<file path="config.mk">
export PLATFORM = asap7
export DESIGN_NAME = bcd_serial_sub_flat
export DESIGN_NICKNAME = d
export VERILOG_FILES = /design/src/rtl/bcd_pkg.sv /design/src/rtl/bcd_serial_sub_if.sv /design/src/rtl/bcd_digit_sub.sv /design/src/rtl/bcd_serial_sub.sv /design/src/flat_wrapper.sv
export SDC_FILE = /design/constraint.sdc
export NUM_CORES = 1
export LEC_CHECK = 0
export BUFFER_PORTS_ARGS = -buffer_cell BUFx4_ASAP7_75t_R
export CAP_MARGIN = 25
export CORE_MARGIN = 1.5
export CORE_UTILIZATION = 50
export CORNER = BC
export CTS_BUF_LIST = BUFx4_ASAP7_75t_R BUFx8_ASAP7_75t_R BUFx16f_ASAP7_75t_R
export DETAILED_ROUTE_END_ITERATION = 6
export PLACE_DENSITY = 0.83
export SLEW_MARGIN = 20
export SYNTH_ARGS = -nofsm -noshare
export SYNTH_HDL_FRONTEND = slang
export SYNTH_HIERARCHICAL = 1
export SYNTH_MINIMUM_KEEP_SIZE = 0
export SYNTH_SLANG_ARGS = --single-unit
</file>
<file path="constraint.sdc">
# times in ps, capacitances in fF
create_clock -name clk -period 430 [get_ports clk]
set_clock_uncertainty 15 [all_clocks]
set_input_delay 64.5 -clock clk [delete_from_list [all_inputs] [get_ports clk]]
set_output_delay 64.5 -clock clk [all_outputs]
set_load 2 [all_outputs]
</file>
<file path="src/rtl/bcd_pkg.sv">
// Shared types and constants for the digit-serial BCD arithmetic blocks.
// The digit validity helper is used by the subtractor's start-time check.
package bcd_pkg;

  typedef enum logic [1:0] {
    IDLE = 2'd0,
    SUB  = 2'd1,
    CMPL = 2'd2,
    DONE = 2'd3
  } bcd_sub_state_t;

  localparam int BCD_W    = 4;
  localparam int BCD_MAX  = 9;
  localparam int BCD_BASE = 10;

  function automatic logic digit_ok(input logic [BCD_W-1:0] x);
    return (x <= BCD_W'(BCD_MAX));
  endfunction

endpackage

</file>
<file path="src/rtl/bcd_serial_sub_if.sv">
// Request/result bundle of the BCD serial subtractor.
// The master drives operands and the start strobe; the slave returns the results.
interface bcd_serial_sub_if #(
  parameter int DIGITS = 4
);
  logic                  start;
  logic [4*DIGITS-1:0]   a;
  logic [4*DIGITS-1:0]   b;
  logic                  bin;
  logic                  busy;
  logic                  done;
  logic [4*DIGITS-1:0]   diff;
  logic                  neg;
  logic                  ovf;
  logic                  err;

  modport master (
    output start, a, b, bin,
    input  busy, done, diff, neg, ovf, err
  );

  modport slave (
    input  start, a, b, bin,
    output busy, done, diff, neg, ovf, err
  );
endinterface

</file>
<file path="src/rtl/bcd_digit_sub.sv">
// Combinational single BCD digit subtract with borrow: d = x - y - bi, folded into 0..9.
module bcd_digit_sub
  import bcd_pkg::*;
(
  input  logic [BCD_W-1:0] x,
  input  logic [BCD_W-1:0] y,
  input  logic             bi,
  output logic [BCD_W-1:0] d,
  output logic             bo
);

  logic signed [4:0] t_s;
  logic signed [4:0] adj_s;

  // t spans -10..9, so bit 4 is the sign and doubles as the borrow-out
  always_comb begin
    t_s   = $signed({1'b0, x}) - $signed({1'b0, y}) - $signed({4'b0000, bi});
    adj_s = t_s + 5'sd10;
    if (t_s[4]) begin
      d  = adj_s[3:0];
      bo = 1'b1;
    end else begin
      d  = t_s[3:0];
      bo = 1'b0;
    end
  end

endmodule

</file>
<file path="src/rtl/bcd_serial_sub.sv">
// Digit-serial BCD subtractor, LSB first; negative results are converted to
// sign + magnitude by a second serial ten's-complement pass over the result.
module bcd_serial_sub
  import bcd_pkg::*;
#(
  parameter int DIGITS = 4
) (
  input  logic               clk,
  input  logic               rst_n,
  bcd_serial_sub_if.slave    bus
);

  localparam int W     = BCD_W * DIGITS;
  localparam int IDX_W = (DIGITS > 1) ? $clog2(DIGITS) : 1;
  localparam logic [IDX_W-1:0] LAST_IDX = IDX_W'(DIGITS - 1);

  bcd_sub_state_t   state_q, state_d;
  logic [IDX_W-1:0] idx_q, idx_d;
  logic             borrow_q, borrow_d;
  logic [W-1:0]     a_q, a_d;
  logic [W-1:0]     b_q, b_d;
  logic [W-1:0]     diff_q, diff_d;
  logic             neg_q, neg_d;
  logic             ovf_q, ovf_d;
  logic             err_q, err_d;
  logic             busy_q, busy_d;
  logic             done_q, done_d;

  logic             in_err_s;
  logic [BCD_W-1:0] x_s, y_s, d_s;
  logic             bo_s;

  // Flag any operand digit outside 0..9 at request time
  always_comb begin
    in_err_s = 1'b0;
    for (int i = 0; i < DIGITS; i++) begin
      in_err_s = in_err_s | ~digit_ok(bus.a[i*BCD_W +: BCD_W])
                          | ~digit_ok(bus.b[i*BCD_W +: BCD_W]);
    end
  end

  // The complement pass reuses the subtractor as 0 - d_i
  always_comb begin
    if (state_q == CMPL) begin
      x_s = '0;
      y_s = diff_q[int'(idx_q)*BCD_W +: BCD_W];
    end else begin
      x_s = a_q[int'(idx_q)*BCD_W +: BCD_W];
      y_s = b_q[int'(idx_q)*BCD_W +: BCD_W];
    end
  end

  bcd_digit_sub u_digit (
    .x  (x_s),
    .y  (y_s),
    .bi (borrow_q),
    .d  (d_s),
    .bo (bo_s)
  );

  // Next-state and next-output logic
  always_comb begin
    state_d  = state_q;
    idx_d    = idx_q;
    borrow_d = borrow_q;
    a_d      = a_q;
    b_d      = b_q;
    diff_d   = diff_q;
    neg_d    = neg_q;
    ovf_d    = ovf_q;
    err_d    = err_q;
    busy_d   = busy_q;
    done_d   = 1'b0;

    case (state_q)
      IDLE: begin
        if (bus.start) begin
          a_d      = bus.a;
          b_d      = bus.b;
          borrow_d = bus.bin;
          idx_d    = '0;
          diff_d   = '0;
          neg_d    = 1'b0;
          ovf_d    = 1'b0;
          busy_d   = 1'b1;
          if (in_err_s) begin
            err_d   = 1'b1;
            state_d = DONE;
          end else begin
            err_d   = 1'b0;
            state_d = SUB;
          end
        end else begin
          state_d = IDLE;
        end
      end

      SUB: begin
        diff_d[int'(idx_q)*BCD_W +: BCD_W] = d_s;
        borrow_d = bo_s;
        if (idx_q == LAST_IDX) begin
          idx_d = '0;
          if (bo_s) begin
            neg_d    = 1'b1;
            borrow_d = 1'b0;
            state_d  = CMPL;
          end else begin
            state_d  = DONE;
          end
        end else begin
          idx_d = idx_q + IDX_W'(1);
        end
      end

      CMPL: begin
        diff_d[int'(idx_q)*BCD_W +: BCD_W] = d_s;
        borrow_d = bo_s;
        if (idx_q == LAST_IDX) begin
          idx_d   = '0;
          state_d = DONE;
          // No final borrow means the magnitude was exactly 10^DIGITS
          if (!bo_s) begin
            ovf_d = 1'b1;
          end else begin
            ovf_d = 1'b0;
          end
        end else begin
          idx_d = idx_q + IDX_W'(1);
        end
      end

      DONE: begin
        done_d  = 1'b1;
        busy_d  = 1'b0;
        state_d = IDLE;
      end

      default: begin
        busy_d  = 1'b0;
        state_d = IDLE;
      end
    endcase
  end

  // State and result registers
  always_ff @(posedge clk or negedge rst_n) begin
    if (!rst_n) begin
      state_q  <= IDLE;
      idx_q    <= '0;
      borrow_q <= 1'b0;
      a_q      <= '0;
      b_q      <= '0;
      diff_q   <= '0;
      neg_q    <= 1'b0;
      ovf_q    <= 1'b0;
      err_q    <= 1'b0;
      busy_q   <= 1'b0;
      done_q   <= 1'b0;
    end else begin
      state_q  <= state_d;
      idx_q    <= idx_d;
      borrow_q <= borrow_d;
      a_q      <= a_d;
      b_q      <= b_d;
      diff_q   <= diff_d;
      neg_q    <= neg_d;
      ovf_q    <= ovf_d;
      err_q    <= err_d;
      busy_q   <= busy_d;
      done_q   <= done_d;
    end
  end

  assign bus.busy = busy_q;
  assign bus.done = done_q;
  assign bus.diff = diff_q;
  assign bus.neg  = neg_q;
  assign bus.ovf  = ovf_q;
  assign bus.err  = err_q;

endmodule

</file>
<file path="src/flat_wrapper.sv">
// flat-port wrapper written by rule: the top's interface ports become plain ports
module bcd_serial_sub_flat import bcd_pkg::*;
#(
  parameter int DIGITS = 4
)
  (clk, rst_n, bus_start, bus_a, bus_b, bus_bin, bus_busy, bus_done, bus_diff, bus_neg, bus_ovf, bus_err);
  bcd_serial_sub_if #(.DIGITS(DIGITS)) bus_i ();
  input  logic clk;
  input  logic rst_n;
  input wire logic [$bits(bus_i.start)-1:0] bus_start;
  input wire logic [$bits(bus_i.a)-1:0] bus_a;
  input wire logic [$bits(bus_i.b)-1:0] bus_b;
  input wire logic [$bits(bus_i.bin)-1:0] bus_bin;
  output wire logic [$bits(bus_i.busy)-1:0] bus_busy;
  output wire logic [$bits(bus_i.done)-1:0] bus_done;
  output wire logic [$bits(bus_i.diff)-1:0] bus_diff;
  output wire logic [$bits(bus_i.neg)-1:0] bus_neg;
  output wire logic [$bits(bus_i.ovf)-1:0] bus_ovf;
  output wire logic [$bits(bus_i.err)-1:0] bus_err;
  assign bus_i.start = bus_start;
  assign bus_i.a = bus_a;
  assign bus_i.b = bus_b;
  assign bus_i.bin = bus_bin;
  assign bus_busy = bus_i.busy;
  assign bus_done = bus_i.done;
  assign bus_diff = bus_i.diff;
  assign bus_neg = bus_i.neg;
  assign bus_ovf = bus_i.ovf;
  assign bus_err = bus_i.err;
  bcd_serial_sub #(.DIGITS(DIGITS)) u_core (.clk(clk), .rst_n(rst_n), .bus(bus_i));
endmodule
</file>
<file path="asap7_excerpts/config.mk">
# Excerpt of asap7/config.mk
# The design's config.mk overrides what is set with ?=.
export DONT_USE_CELLS          = *x1p*_ASAP7* *xp*_ASAP7*
export DONT_USE_CELLS          += SDF* ICG*
export IO_PLACER_H             ?= M4
export IO_PLACER_V             ?= M5
export PLACE_DENSITY ?= 0.60
export MIN_ROUTING_LAYER       ?= M2
export MIN_CLK_ROUTING_LAYER   ?= M4
export MAX_ROUTING_LAYER       ?= M7
</file>
<file path="asap7_excerpts/tech.lef">
# Excerpt of asap7/lef/asap7_tech_1x_201209.lef
LAYER M1
  TYPE ROUTING ;
  DIRECTION VERTICAL ;
  PITCH 0.036 ;
  WIDTH 0.018 ;
END M1
LAYER M2
  TYPE ROUTING ;
  DIRECTION HORIZONTAL ;
  WIDTH 0.018 ;
  PITCH 0.045 0.036 ;
END M2
LAYER M3
  TYPE ROUTING ;
  DIRECTION VERTICAL ;
  PITCH 0.036 ;
  WIDTH 0.018 ;
END M3
LAYER M4
  TYPE ROUTING ;
  DIRECTION HORIZONTAL ;
  PITCH 0.048 ;
  WIDTH 0.024 ;
END M4
LAYER M5
  TYPE ROUTING ;
  DIRECTION VERTICAL ;
  PITCH 0.048 ;
  WIDTH 0.024 ;
END M5
LAYER M6
  TYPE ROUTING ;
  DIRECTION HORIZONTAL ;
  PITCH 0.064 ;
  WIDTH 0.032 ;
END M6
LAYER M7
  TYPE ROUTING ;
  DIRECTION VERTICAL ;
  PITCH 0.064 ;
  WIDTH 0.032 ;
  TYPE ROUTING ;
  DIRECTION VERTICAL ;
END M7
# Excerpt of asap7/lef/asap7sc7p5t_28_R_1x_220121a.lef
SITE asap7sc7p5t
  CLASS CORE ;
  SIZE 0.054 BY 0.270 ;
END asap7sc7p5t
</file>
<file path="asap7_excerpts/setRC.tcl">
# Excerpt of asap7/setRC.tcl
# kohm/um and fF/um, for estimates until the routed wires are extracted.
set_layer_rc -layer M2 -resistance 4.62311E-02 -capacitance 1.84542E-01
set_layer_rc -layer M3 -resistance 3.63251E-02 -capacitance 1.53955E-01
set_layer_rc -layer M4 -resistance 2.03083E-02 -capacitance 1.89434E-01
set_layer_rc -layer M5 -resistance 1.93005E-02 -capacitance 1.71593E-01
set_layer_rc -layer M6 -resistance 1.18619E-02 -capacitance 1.76146E-01
set_layer_rc -layer M7 -resistance 1.25311E-02 -capacitance 1.47030E-01
set_wire_rc -signal -resistance 3.23151E-02 -capacitance 1.73323E-01
set_wire_rc -clock -resistance 5.13971E-02 -capacitance 1.44549E-01
</file>
<file path="asap7_excerpts/cells.lib">
/* An excerpt, not the whole library; the values are those that the flow read. It holds, for a
   selection of cell families, the type with the most total area after synthesis (run 1). Some cells
   of the worst setup path after layout (run 1) are included. Some of that path's arcs have their
   delay table, with only the index points near the path's slews and loads. Where several tables fit
   an arc's edges, the slowest sets its delay; tables that set no delay on this path are left out.
   Units and nominal conditions, the same in each file, are given once. Other cells, attributes and
   tables are omitted. */
/* asap7/lib/NLDM/asap7sc7p5t_AO_RVT_FF_nldm_211120.lib.gz */
library (asap7sc7p5t_AO_RVT_FF_nldm_211120) {
  delay_model : table_lookup;
  capacitive_load_unit (1,ff);
  leakage_power_unit : "1pW";
  time_unit : "1ps";
  voltage_unit : "1V";
  nom_temperature : 0;
  nom_voltage : 0.77;
  operating_conditions (PVT_0P77V_0C) {
    process : 1;
    temperature : 0;
    voltage : 0.77;
  }
  lu_table_template (delay_template_7x7_x1) {
    variable_1 : input_net_transition;
    variable_2 : total_output_net_capacitance;
  }
  cell (AO21x1_ASAP7_75t_R) {
    area : 0.08748;
    leakage_power () {
      value : 82.0151;
    }
    pin (Y) {
      direction : output;
      function : "(A1 * A2) + (B)";
    }
    pin (A1) {
      direction : input;
      capacitance : 0.620008;
      rise_capacitance : 0.620008;
      fall_capacitance : 0.611597;
    }
    pin (A2) {
      direction : input;
      capacitance : 0.634173;
      rise_capacitance : 0.634173;
      fall_capacitance : 0.634001;
    }
    pin (B) {
      direction : input;
      capacitance : 0.634463;
      rise_capacitance : 0.626818;
      fall_capacitance : 0.634463;
    }
  }
  cell (AO32x2_ASAP7_75t_R) {
    area : 0.13122;
    pin (Y) {
      direction : output;
      function : "(A1 * A2 * A3) + (B1 * B2)";
      timing () {
        related_pin : "A1";
        timing_sense : positive_unate;
        timing_type : combinational;
        when : "(A2 * A3 * !B1 * !B2)";
        cell_rise (delay_template_7x7_x1) {
          index_1 ("5, 10, 20");
          index_2 ("1.44, 2.88");
          values ( \
            "20.5097, 23.4029", \
            "21.8, 24.6852", \
            "24.6835, 27.5591" \
          );
        }
      }
    }
    pin (A1) {
      direction : input;
      capacitance : 0.561922;
      rise_capacitance : 0.557314;
      fall_capacitance : 0.561922;
    }
    pin (A2) {
      direction : input;
      capacitance : 0.469544;
      rise_capacitance : 0.469544;
      fall_capacitance : 0.466521;
    }
    pin (A3) {
      direction : input;
      capacitance : 0.517215;
      rise_capacitance : 0.517215;
      fall_capacitance : 0.513595;
    }
    pin (B1) {
      direction : input;
      capacitance : 0.487359;
      rise_capacitance : 0.487359;
      fall_capacitance : 0.487201;
    }
    pin (B2) {
      direction : input;
      capacitance : 0.443631;
      rise_capacitance : 0.443631;
      fall_capacitance : 0.438858;
    }
  }
}
/* asap7/lib/NLDM/asap7sc7p5t_INVBUF_RVT_FF_nldm_220122.lib.gz */
library (asap7sc7p5t_INVBUF_RVT_FF_nldm_211120) {
  lu_table_template (delay_template_7x7_x1) {
    variable_1 : input_net_transition;
    variable_2 : total_output_net_capacitance;
  }
  cell (INVx1_ASAP7_75t_R) {
    area : 0.04374;
    leakage_power () {
      value : 32.6162;
    }
    pin (Y) {
      direction : output;
      function : "!A";
      timing () {
        related_pin : "A";
        timing_sense : negative_unate;
        timing_type : combinational;
        cell_rise (delay_template_7x7_x1) {
          index_1 ("10, 20");
          index_2 ("0.72, 1.44");
          values ( \
            "6.61307, 8.77241", \
            "8.68634, 11.5546" \
          );
        }
      }
    }
    pin (A) {
      direction : input;
      capacitance : 0.683716;
      rise_capacitance : 0.683678;
      fall_capacitance : 0.683716;
    }
  }
}
/* asap7/lib/NLDM/asap7sc7p5t_OA_RVT_FF_nldm_211120.lib.gz */
library (asap7sc7p5t_OA_RVT_FF_nldm_211120) {
  lu_table_template (delay_template_7x7_x1) {
    variable_1 : input_net_transition;
    variable_2 : total_output_net_capacitance;
  }
  cell (OA21x2_ASAP7_75t_R) {
    area : 0.10206;
    leakage_power () {
      value : 118.393;
    }
    pin (Y) {
      direction : output;
      function : "(A1 * B) + (A2 * B)";
    }
    pin (A1) {
      direction : input;
      capacitance : 0.618357;
      rise_capacitance : 0.61012;
      fall_capacitance : 0.618357;
    }
    pin (A2) {
      direction : input;
      capacitance : 0.64849;
      rise_capacitance : 0.64849;
      fall_capacitance : 0.648421;
    }
    pin (B) {
      direction : input;
      capacitance : 0.636321;
      rise_capacitance : 0.636321;
      fall_capacitance : 0.629252;
    }
  }
  cell (OA22x2_ASAP7_75t_R) {
    area : 0.1458;
    pin (Y) {
      direction : output;
      function : "(A1 * B1) + (A1 * B2) + (A2 * B1) + (A2 * B2)";
      timing () {
        related_pin : "B1";
        timing_sense : positive_unate;
        timing_type : combinational;
        when : "(A1 * A2 * !B2)";
        cell_fall (delay_template_7x7_x1) {
          index_1 ("5, 10");
          index_2 ("1.44, 2.88, 5.76");
          values ( \
            "18.8804, 21.3939, 25.5482", \
            "20.0223, 22.5386, 26.6969" \
          );
        }
      }
    }
    pin (A1) {
      direction : input;
      capacitance : 0.610814;
      rise_capacitance : 0.603169;
      fall_capacitance : 0.610814;
    }
    pin (A2) {
      direction : input;
      capacitance : 0.649591;
      rise_capacitance : 0.649288;
      fall_capacitance : 0.649591;
    }
    pin (B1) {
      direction : input;
      capacitance : 0.563203;
      rise_capacitance : 0.563203;
      fall_capacitance : 0.562858;
    }
    pin (B2) {
      direction : input;
      capacitance : 0.618206;
      rise_capacitance : 0.618206;
      fall_capacitance : 0.611621;
    }
  }
}
/* asap7/lib/NLDM/asap7sc7p5t_SIMPLE_RVT_FF_nldm_211120.lib.gz */
library (asap7sc7p5t_SIMPLE_RVT_FF_nldm_250407) {
  lu_table_template (delay_template_7x7) {
    variable_1 : input_net_transition;
    variable_2 : total_output_net_capacitance;
  }
  cell (FAx1_ASAP7_75t_R) {
    area : 0.20412;
    pin (CON) {
      direction : output;
      function : "(!A * !B) + (!A * !CI) + (!B * !CI)";
      timing () {
        related_pin : "A";
        timing_sense : negative_unate;
        timing_type : combinational;
        when : "(B * !CI)";
        cell_rise (delay_template_7x7) {
          index_1 ("20, 40");
          index_2 ("5.76, 11.52, 23.04");
          values ( \
            "44.1122, 73.8166, 133.172", \
            "48.9465, 78.7115, 138.073" \
          );
        }
      }
    }
    pin (SN) {
      direction : output;
      function : "(A * B * !CI) + (A * !B * CI) + (!A * B * CI) + (!A * !B * !CI)";
    }
    pin (A) {
      direction : input;
      capacitance : 2.04328;
      rise_capacitance : 2.04328;
      fall_capacitance : 2.0414;
    }
    pin (B) {
      direction : input;
      capacitance : 2.24198;
      rise_capacitance : 2.23871;
      fall_capacitance : 2.24198;
    }
    pin (CI) {
      direction : input;
      capacitance : 1.65129;
      rise_capacitance : 1.64904;
      fall_capacitance : 1.65129;
    }
  }
  cell (NOR2x1_ASAP7_75t_R) {
    area : 0.08748;
    cell_leakage_power : 45.8729;
    leakage_power () {
      value : 45.8729;
    }
    pin (Y) {
      direction : output;
      function : "(!A * !B)";
    }
    pin (A) {
      direction : input;
      capacitance : 1.08944;
      rise_capacitance : 1.05275;
      fall_capacitance : 1.08944;
    }
    pin (B) {
      direction : input;
      capacitance : 1.10419;
      rise_capacitance : 1.10419;
      fall_capacitance : 1.10223;
    }
  }
}
/* asap7/lib/NLDM/asap7sc7p5t_SEQ_RVT_FF_nldm_220123.lib */
library (asap7sc7p5t_SEQ_RVT_FF_nldm_220123) {
  cell (DFFASRHQNx1_ASAP7_75t_R) {
    area : 0.37908;
    leakage_power () {
      value : 190.671;
    }
    pin (QN) {
      direction : output;
      function : "IQN";
    }
    pin (CLK) {
      direction : input;
      capacitance : 0.503152;
      rise_capacitance : 0.503152;
      fall_capacitance : 0.502958;
    }
    pin (D) {
      direction : input;
      capacitance : 0.623429;
      rise_capacitance : 0.623429;
      fall_capacitance : 0.620511;
    }
    pin (RESETN) {
      direction : input;
      capacitance : 0.802909;
      rise_capacitance : 0.802909;
      fall_capacitance : 0.800303;
    }
    pin (SETN) {
      direction : input;
      capacitance : 1.16446;
      rise_capacitance : 1.16211;
      fall_capacitance : 1.16446;
    }
    ff (IQN,IQNN) {
      clear : "!SETN";
      clocked_on : "CLK";
      next_state : "!D";
      preset : "!RESETN";
    }
  }
}
</file>
Use of the excerpt's cells after synthesis (run 1)
Instances and area: DFFASRHQNx1 (count 58, area 21.987 um^2); AO21x1 (count 49, area 4.287 um^2); OA21x2 (count 27, area 2.756 um^2); NOR2x1 (count 26, area 2.274 um^2); INVx1 (count 43, area 1.881 um^2); OA22x2 (count 8, area 1.166 um^2); AO32x2 (count 4, area 0.525 um^2); FAx1 (count 2, area 0.408 um^2); other types (34) (count 146, area 16.300 um^2); all cells (count 363, area 51.584 um^2).

Worst setup path after layout (run 1), arc by arc
Extracted parasitics: loads include the wires, and delays are computed at the effective capacitance, not at the whole load.

Kind: register to register. Launch clock arrival: 46.5 ps.

Arcs: DFFASRHQNx1 (timing arc CLK -> QN, edges rise -> rise, input wire delay 0.0 ps, slew at the input 16.4 ps, fanout 1, output load 1.43 fF, arc delay 43.7 ps); BUFx6f (timing arc A -> Y, edges rise -> rise, input wire delay 0.1 ps, slew at the input 18.3 ps, fanout 35, output load 31.93 fF, arc delay 23.4 ps); INVx2 (timing arc A -> Y, edges rise -> fall, input wire delay 9.1 ps, slew at the input 48.0 ps, fanout 6, output load 7.33 fF, arc delay 21.5 ps); AO21x1 (timing arc A1 -> Y, edges fall -> fall, input wire delay 0.8 ps, slew at the input 29.9 ps, fanout 1, output load 0.74 fF, arc delay 20.8 ps); OA22x2 (timing arc B1 -> Y, edges fall -> fall, input wire delay 0.1 ps, slew at the input 7.7 ps, fanout 1, output load 1.47 fF, arc delay 19.5 ps); AOI21x1 (timing arc A1 -> Y, edges fall -> rise, input wire delay 0.1 ps, slew at the input 9.0 ps, fanout 1, output load 2.13 fF, arc delay 11.6 ps); FAx1 (timing arc A -> CON, edges rise -> fall, input wire delay 0.1 ps, slew at the input 20.5 ps, fanout 1, output load 2.37 fF, arc delay 21.2 ps); FAx1 (timing arc A -> CON, edges fall -> rise, input wire delay 0.3 ps, slew at the input 32.6 ps, fanout 7, output load 5.88 fF, arc delay 47.5 ps); FAx1 (timing arc CON -> SN, edges rise -> fall, input wire delay 0.0 ps, slew at the input 83.8 ps, fanout 1, output load 0.76 fF, arc delay 17.7 ps); BUFx3 (timing arc A -> Y, edges fall -> fall, input wire delay 0.1 ps, slew at the input 25.7 ps, fanout 7, output load 5.87 fF, arc delay 22.2 ps); INVx1 (timing arc A -> Y, edges fall -> rise, input wire delay 0.9 ps, slew at the input 14.3 ps, fanout 2, output load 1.24 fF, arc delay 9.3 ps); AND4x1 (timing arc C -> Y, edges rise -> rise, input wire delay 0.1 ps, slew at the input 11.4 ps, fanout 1, output load 0.68 fF, arc delay 22.0 ps); OR5x1 (timing arc C -> Y, edges rise -> rise, input wire delay 0.1 ps, slew at the input 10.3 ps, fanout 1, output load 0.73 fF, arc delay 15.5 ps); OA21x2 (timing arc B -> Y, edges rise -> rise, input wire delay 0.1 ps, slew at the input 9.3 ps, fanout 4, output load 2.89 fF, arc delay 19.4 ps); AO32x2 (timing arc A1 -> Y, edges rise -> rise, input wire delay 0.2 ps, slew at the input 13.0 ps, fanout 1, output load 0.76 fF, arc delay 21.3 ps).

Arrival: 395.2 ps. Data required time: 446.9 ps. Slack: 51.6 ps.

==> flow_summary.toml, run 1 <==
[clocking]
cts_sinks = 58
cts_root_buf = "BUFx4"
cts_resized = 0
cts_tree = "done"
h-tree-depth = 3
numCtsBuffers = 9
clk_latency_ps = 47
cts_buffer_depth = 2
clk_pin_slew_ps = 16

[global_routing]
grtUsageTotal = 0.0759
grt_pass1_wl_um = 1720
grt_max_degree = 59
grt_pass1_vias = 3476
overflow = 0

[flow_run]
drv_cap = 0

[timing]
setup_slack_ps = 51.6
finalHoldViolCount = 0
fin_crit_sh = 0.880
maxSlewHeadroom = 0.480
fmax_ghz = 2.64
slew_viol_final = 0
rsz0062_at_grt = "no"
period_needed_ps = 378
setup_viol = 0
tightest_slew_ps = 167

[placed_design]
place_inst = 540
post-place-ws_ps = -13.5
hpwl_um = 832
gp_congestion = 0.574
io_buffers = 56

[finish]
multi_input_area_um2 = 24.4
fin_nets = 518
antennaDiodeCount = 0
area_growth_pct = 20.6
layout-drive-gt1-share = 0.381
stdcell_count = 559
regArea_um2 = 22.0
fillers = 520

[detailed_routing]
vias = 3808
viasPerCell = 6.81
wl_m2_um = 376
ant_nets = 0
first_pass_iters = 4
routed.top_layer = "M6"
dr_wl_m4_um = 110
wl_um = 1070
wl_per_cell_um = 1.92
drc = 0
first_iter_violations = 149
wl_m3_um = 543

[floorplan]
core_um2 = 101
die_x_um = 13.2
die-area_um2 = 173
fp.dieH_um = 13.2
start_util = 0.511
io_pins = 57
rows = 37

[critical_path]
startpoint = "u_core/idx_q[0]"
end_kind = "flop"
rr_endpoint = "u_core/bus.diff[6]"
reg2regPathDepth = 13
cp.arrival_ps = 395
regToRegStartpoint = "u_core/idx_q[0]"
crit_type = "flop to flop"
critPathMaxFanout = 35
critPathRequiredTime_ps = 447
rrSetupSlack_ps = 52
startpoint_type = "flop"
worstSetupEndpoint = "u_core/bus.diff[6]"

[logic_synthesis]
ys_seq_area_frac = 0.426
syn_area_um2 = 51.6
ys_warn_count = 34
synth_area_per_cell_um2 = 0.142
synth-seq-cells = 58
syn-instance-count = 363
synth_cell_types = 42

[run_status]
outcome = "finished, final reports clean"

[hold_path]
worstHoldPathType = "input pin to asynchronous set/reset pin"
## cells by family (layout without fill, tap and decap cells)
kind of cell	count (synthesis)	count (layout)	share of synthesized area
AOI/OAI and AO/OA	133	133	0.281
xor gates and xnor gates	3	3	0.00989
adders and majority gates	5	5	0.0155
buffers and inverters	72	137	0.0998
DFF	58	58	0.426
other	1	58	0.000848
and+or+nand+nor	91	91	0.167
## what timing repair did
item / CTS / global route
setup endpoints to repair: 8 / 0
hold buffers: 0 / 0
setup buffers: 3 / 0
## cells in the final DEF (no fill, tap or decap), types with 7 or more instances in the layout
cell	netlist	routed
AO32x1	14	14
BUFx3	9	14
BUFx4	0	65
NOR2x1	26	26
NAND2x1	12	12
AO21x1	49	49
DFFASRHQNx1	58	58
INVx1	43	43
AND3x1	7	7
TIEHIx1	1	58
OA21x2	27	27
AND2x2	18	18
OA211x2	14	14
OA22x2	8	8
## per-layer routing
metal,up-vias,global-route usage
M7,-,0
M6,0,0
M5,3,0.0282
M4,37,0.0290
M3,262,0.152
M2,2080,0.163
M1,1426,-
## state kept, by name, indices dropped and copies added (netlist names)
signal / flops
u_core/bus.diff: 16
u_core/bus.busy: 1
u_core/idx_q: 2
u_core/borrow_q: 1
u_core/bus.neg: 1
u_core/bus.err: 1
u_core/state_q: 2
u_core/bus.ovf: 1
u_core/a_q: 16
u_core/b_q: 16
u_core/bus.done: 1
## worst min path at each step
stage                   startpoint              end  slack (ps)  cells past startpoint
floorplan            u_core/a_q[4]    u_core/a_q[4]          31                      2
global placement    u_core/b_q[11]   u_core/b_q[11]          33                      2
detailed placement  u_core/b_q[15]   u_core/b_q[15]          33                      2
CTS                       bus_a[0]    u_core/a_q[0]          19                      2
global route              bus_a[0]    u_core/a_q[0]          17                      2
finish                       rst_n  u_core/bus.done          12                      1
## synthesized netlist by cell type (all sizes together)
cell | count | area share
AND2 | 20 | 0.036
AND3 | 8 | 0.014
AND4 | 2 | 0.0040
AO21 | 49 | 0.083
AO221 | 2 | 0.0057
AO32 | 18 | 0.042
AOI21 | 6 | 0.014
AOI211 | 2 | 0.0068
AOI221 | 1 | 0.0040
BUF | 23 | 0.055
DFFASRHQN | 58 | 0.43
FA | 2 | 0.0079
INV | 49 | 0.044
MAJ | 3 | 0.0076
NAND2 | 17 | 0.034
NOR2 | 26 | 0.044
NOR3 | 1 | 0.0031
OA21 | 27 | 0.053
OA211 | 14 | 0.032
OA22 | 8 | 0.023
OA31 | 2 | 0.0085
OAI21 | 3 | 0.0068
OAI22 | 1 | 0.0028
OR2 | 5 | 0.0085
OR3 | 6 | 0.010
OR4 | 4 | 0.0082
OR5 | 2 | 0.0045
TIEHI | 1 | 0.00085
XNOR2 | 2 | 0.0068
XOR2 | 1 | 0.0031
## cell type report
| type | count | share of cell area |
|---|---|---|
| tap | 74 | 0.0347 |
| multi-input combinational | 232 | 0.392 |
| timing repair buffer | 72 | 0.116 |
| tie | 58 | 0.0408 |
| clock buffer | 11 | 0.0204 |
| inverter | 49 | 0.0368 |
| sequential | 58 | 0.353 |
| clock inverter | 5 | 0.00539 |
## per-stage QoR
stage | utilization | setup TNS, ps | instance area [µm²] | hold slack, ps
finish | 0.617 | 0 | 62.2 | 12.3
floorplan | - | 0 | 54.1 | 31.4
global placement | 0.598 | -25.9 | 60.3 | 33.3
CTS | 0.617 | 0 | 62.2 | 19.4
global route | 0.617 | 0 | 62.2 | 16.9
detailed placement | 0.598 | -85.4 | 60.3 | 33.3
## worst max-delay path, stage by stage (launching register included)
cell	delay (ps)
DFFASRHQNx1	44
BUFx6f	23
INVx2	21
AO21x1	21
OA22x2	20
AOI21x1	12
FAx1	21
FAx1	65
BUFx3	22
INVx1	9
AND4x1	22
OR5x1	16
OA21x2	19
AO32x2	21
Power of run 1 is not shown: default switching activity piles up to over one toggle a cycle in this logic, so the estimate is an artifact.
==> inputs of run 2 (changes only) <==
--- a/config.mk
+++ b/config.mk
@@ -5,6 +5,7 @@
 export SDC_FILE = /design/constraint.sdc
 export NUM_CORES = 1
 export LEC_CHECK = 0
+export ABC_AREA = 1
 export BUFFER_PORTS_ARGS = -buffer_cell BUFx4_ASAP7_75t_R
 export CAP_MARGIN = 25
 export CORE_MARGIN = 1.5
@@ -13,6 +14,7 @@
 export CTS_BUF_LIST = BUFx4_ASAP7_75t_R BUFx8_ASAP7_75t_R BUFx16f_ASAP7_75t_R
 export DETAILED_ROUTE_END_ITERATION = 6
 export PLACE_DENSITY = 0.83
+export REMOVE_ABC_BUFFERS = 1
 export SLEW_MARGIN = 20
 export SYNTH_ARGS = -nofsm -noshare
 export SYNTH_HDL_FRONTEND = slang
==> flow_summary.toml, run 2 <==
[run_status]
outcome = "finished, final reports clean"

[placed_design]
placed_area_um2 = 59.0
gp_congestion = 0.540
hpwl_um = 695
io_buffers = 56

[logic_synthesis]
synth-seq-cells = 58
ys_warn_count = 34
synthTopCellsByCount = "INVx1, DFFASRHQNx1, NOR2x1"
synth_area_leaders = "DFFASRHQNx1, OAI21x1, NOR2x1"
async_flop_share = 1.00
synth_area_per_cell_um2 = 0.134
synth_area_leader_cell = "DFFASRHQNx1"
syn_area_um2 = 49.6
synth_cell_types = 25
yosysTopAreaCellShare = 0.444
synth-main-ff-cell = "DFFASRHQNx1"
syn-instance-count = 370
synth_most_common_cell = "INVx1"
ys_seq_area_frac = 0.444

[timing]
finalHoldViolCount = 0
setup_viol = 0
fin_setup_tns_ps = 0
tightest_slew_ps = 170
fin_crit_sh = 0.881
fmax_ghz = 2.64
maxSlewHeadroom = 0.469
rsz0062_at_grt = "no"
period_needed_ps = 379
slew_viol_final = 0

[critical_path]
slowest_stage = "DFFASRHQNx1"
cp_top_family = "compound AO/OA/AOI/OAI gates"
cp_cell_sequence = "NOR2x1 -> AO22x1 -> OAI21x1 -> NAND2x1 -> FAx1 -> FAx1 -> AOI21x1 -> OAI21x1 -> OAI21x1 -> XOR2x2 -> AND3x1 -> NAND2x1 -> OAI21x1"
rrSetupSlack_ps = 51
path_buf_inv = 0
critPathMaxFanout = 20
end_kind = "flop"
worstSetupEndpoint = "u_core/bus.diff[15]"
cp.arrival_ps = 395
cp_slowest_stage_delay_ps = 58
regToRegStartpoint = "u_core/idx_q[0]"
cp_common_cell = "OAI21x1"
crit_type = "flop to flop"
startpoint = "u_core/idx_q[0]"
critPathRequiredTime_ps = 446
worst-path-stages = 13
startpoint_type = "flop"
reg2regPathDepth = 13
rr_endpoint = "u_core/bus.diff[15]"

[global_routing]
grt_pass1_wl_um = 1540
grt_pass1_vias = 3267
overflow = 0
grt_max_degree = 59
grtUsageTotal = 0.0701

[detailed_routing]
wl_per_cell_um = 1.64
wl_m3_um = 432
first_pass_iters = 4
wl_m2_um = 357
viasPerCell = 6.13
wl_um = 914
vias = 3417
first_iter_violations = 83
dr_wl_m4_um = 91
routed.top_layer = "M5"
drc = 0
ant_nets = 0

[floorplan]
die-area_um2 = 168
die_x_um = 13.0
fp.dieH_um = 13.0
rows = 36
core_um2 = 96.6
io_pins = 57
start_util = 0.513

[clocking]
clk_latency_ps = 46
clk_pin_slew_ps = 14
cts_resized = 0
cts_sinks = 58
numCtsBuffers = 9
cts_setup_buffers = 0
cts_hold_buf = 0
cts_buffer_depth = 2
cts_root_buf = "BUFx4"
cts_tree = "done"
h-tree-depth = 3

[finish]
layout_common_cells = "INVx1, BUFx4, DFFASRHQNx1, TIEHIx1, NOR2x1"
fin_nets = 519
area_growth_pct = 22.4
layout-drive-gt1-share = 0.221
final_common_cell = "INVx1"
fin_area_um2 = 60.7
antennaDiodeCount = 0

[hold_path]
worstHoldPathType = "input pin to asynchronous set/reset pin"

[flow_run]
drv_cap = 0
## run 2: cells by family after synthesis
logic type	share of synthesized area
compound gates	0.253
simple gates	0.182
buf+inv	0.0894
flops	0.444
xor+xnor	0.0194
fa+ha+maj	0.0109
other cells	0.000883
## run 2: worst min path at each step
stage / depth (start not counted) / to / start
after global placement: 1 / u_core/bus.diff[8] / u_core/bus.diff[8]
final: 1 / u_core/bus.busy / rst_n
after global routing: 1 / u_core/bus.busy / rst_n
after detailed placement: 1 / u_core/bus.diff[8] / u_core/bus.diff[8]
after floorplan: 1 / u_core/bus.ovf / u_core/bus.ovf
after CTS: 2 / u_core/b_q[8] / bus_b[8]
## run 2: stage by stage
| step | setup slack [ps] | std cells | hold WS (ps) | util |
|---|---|---|---|---|
| global route | 39.9 | 557 | 18.1 | 0.628 |
| global placement | 61.9 | 542 | 22.7 | 0.611 |
| floorplan | 77.9 | 412 | 21.3 | - |
| CTS | 53.5 | 557 | 21.1 | 0.628 |
| finish | 51.1 | 557 | 20.9 | 0.628 |
| detailed placement | 57.2 | 542 | 23.1 | 0.611 |
## run 2: area by class of cell
cell class,instances,area (µm²)
clock buffer,13,1.55
multi-input combinational,224,23.1
fill,521,35.9
tie,58,2.54
timing repair buffer,58,5.95
tap,72,2.10
inverter,72,3.31
sequential,58,22.0
clock inverter,2,0.131
## run 2: per-layer routing
metal | vias to the layer above | track usage
M5 | 0 | 0.0247
M2 | 1858 | 0.161
M6 | 0 | 0
M7 | - | 0
M4 | 29 | 0.0243
M3 | 189 | 0.135
M1 | 1341 | -
Power of run 2 is left out for the same reason.
==> inputs of run 3 (changes only) <==
==> constraint.sdc (replaced) <==
# times in ps, capacitances in fF
create_clock -name clk -period 350 [get_ports clk]
set_clock_uncertainty 15 [all_clocks]
set_input_delay 52.5 -clock clk [delete_from_list [all_inputs] [get_ports clk]]
set_output_delay 52.5 -clock clk [all_outputs]
set_load 2 [all_outputs]
==> flow_summary.toml, run 3 (synthesis gave the netlist of run 2 again) <==
[detailed_routing]
viasPerCell = 6.06
wl_um = 946
wl_m3_um = 462
vias = 3437
wl_m2_um = 356
drc = 0
first_iter_violations = 77
wl_per_cell_um = 1.67
first_pass_iters = 4
ant_nets = 0
dr_wl_m4_um = 89

[clocking]
clk_pin_slew_ps = 14
cts_hold_buf = 0
numCtsBuffers = 9
cts_tree = "done"
cts_sinks = 58
clk_latency_ps = 45
cts_root_buf = "BUFx4"
h-tree-depth = 3
cts_buffer_depth = 2

[critical_path]
slowest_stage = "DFFASRHQNx1"
cp_cell_sequence = "INVx1 -> NOR2x1 -> BUFx4f -> AO22x1 -> OAI21x1 -> NAND2x1 -> INVx1 -> FAx1 -> INVx1 -> MAJx2 -> XOR2x2 -> XOR2x2 -> AND3x1 -> NAND2x1 -> OAI21x1"
end_kind = "flop"
critPathMaxFanout = 14
cp.arrival_ps = 357
cp_slowest_stage_delay_ps = 54
crit_type = "flop to flop"
critPathRequiredTime_ps = 366
cp_common_cell = "INVx1"
startpoint_type = "flop"

[floorplan]
rows = 36
die-area_um2 = 168
die_x_um = 13.0
start_util = 0.513
core_um2 = 96.6
fp.dieH_um = 13.0
io_pins = 57

[timing]
tightest_slew_ps = 137
period_needed_ps = 341
fmax_ghz = 2.93
maxSlewHeadroom = 0.571
slew_viol_final = 0
finalHoldViolCount = 0
fin_crit_sh = 0.974
setup_slack_ps = 8.99
setup_viol = 0

[finish]
area_growth_pct = 23.8
layout-drive-gt1-share = 0.236
stdcell_count = 567
fillers = 559
fin_nets = 530
final_util = 0.635
layout_common_cells = "INVx1, BUFx4, DFFASRHQNx1, TIEHIx1, NOR2x1"
final_common_cell = "INVx1"
antennaDiodeCount = 0

[placed_design]
io_buffers = 56
place_inst = 551
post-place-ws_ps = 5.07
hpwl_um = 737
gp_congestion = 0.558

[run_status]
outcome = "finished, final reports clean"

[hold_path]
worstHoldPathType = "input pin to asynchronous set/reset pin"

[global_routing]
grtUsageTotal = 0.0723
grt_pass1_wl_um = 1560
grt_max_degree = 59
overflow = 0
grt_pass1_vias = 3308

[flow_run]
drv_cap = 0
## run 3: cell types whose count changed in the layout (fill, tap and decap cells not counted)
cell,change
BUFx4,-1
BUFx8,-2
BUFx3,+9
BUFx4f,+1
INVx2,+3
INVx3,-1
BUFx6f,+1
## run 3: cell type report
type | count | area, µm² | area share
flip-flops and latches | 58 | 22.0 | 0.358
repair buffers | 69 | 7.00 | 0.114
multi-input cells | 224 | 23.1 | 0.376
well taps | 72 | 2.10 | 0.0342
clock buffers | 10 | 1.09 | 0.0178
clock inverters | 4 | 0.233 | 0.00380
inverters | 72 | 3.31 | 0.0539
tie cells | 58 | 2.54 | 0.0413
## run 3: worst paths after layout
path / from / to / slack, ps / cells after the start
min in group clk: bus_b[8] / u_core/b_q[8] / 10 / 2
worst max register to register: u_core/idx_q[1] / u_core/bus.diff[15] / 9 / 15
worst max-delay path: u_core/idx_q[1] / u_core/bus.diff[15] / 9 / 15
worst min register to register: u_core/bus.diff[5] / u_core/bus.diff[5] / 23 / 1
worst min-delay path: rst_n / u_core/bus.neg / 3 / 1
max in group asynchronous: rst_n / u_core/idx_q[1] / 274 / 1
## run 3: critical path, delay by kind of cell, from the launching register on
family	cells	cell delay [ps]
buffers and inverters	4	66
DFF	1	54
and+or+nand+nor	4	52
xor gates and xnor gates	2	51
AOI/OAI and AO/OA	3	44
adders and majority gates	2	43
## run 3: per-layer routing
metal / global-route usage / part of all wire / vias to the layer above
M5: 0.0267 / 0.039 / 0
M4: 0.0238 / 0.094 / 32
M2: 0.163 / 0.38 / 1860
M1: - / - / 1362
M7: 0 / 0 / -
M6: 0 / 0 / 0
M3: 0.142 / 0.49 / 183
## run 3: what timing repair did
action                     in CTS  in global routing
setup buffers                   0                  2
setup endpoints to repair       0                 12
resized for setup               0                  1
## run 3: stage by stage
stage | instance area, µm² | setup TNS [ps] | hold WS [ps]
floorplan | 50.9 | -6.76 | 20.6
global placement | 59.8 | 0 | 22.5
detailed placement | 59.8 | 0 | 23.2
CTS | 61.1 | 0 | 9.31
global route | 61.4 | -0.804 | 6.32
finish | 61.4 | 0 | 3.33
Power of run 3 is left out for the same reason.
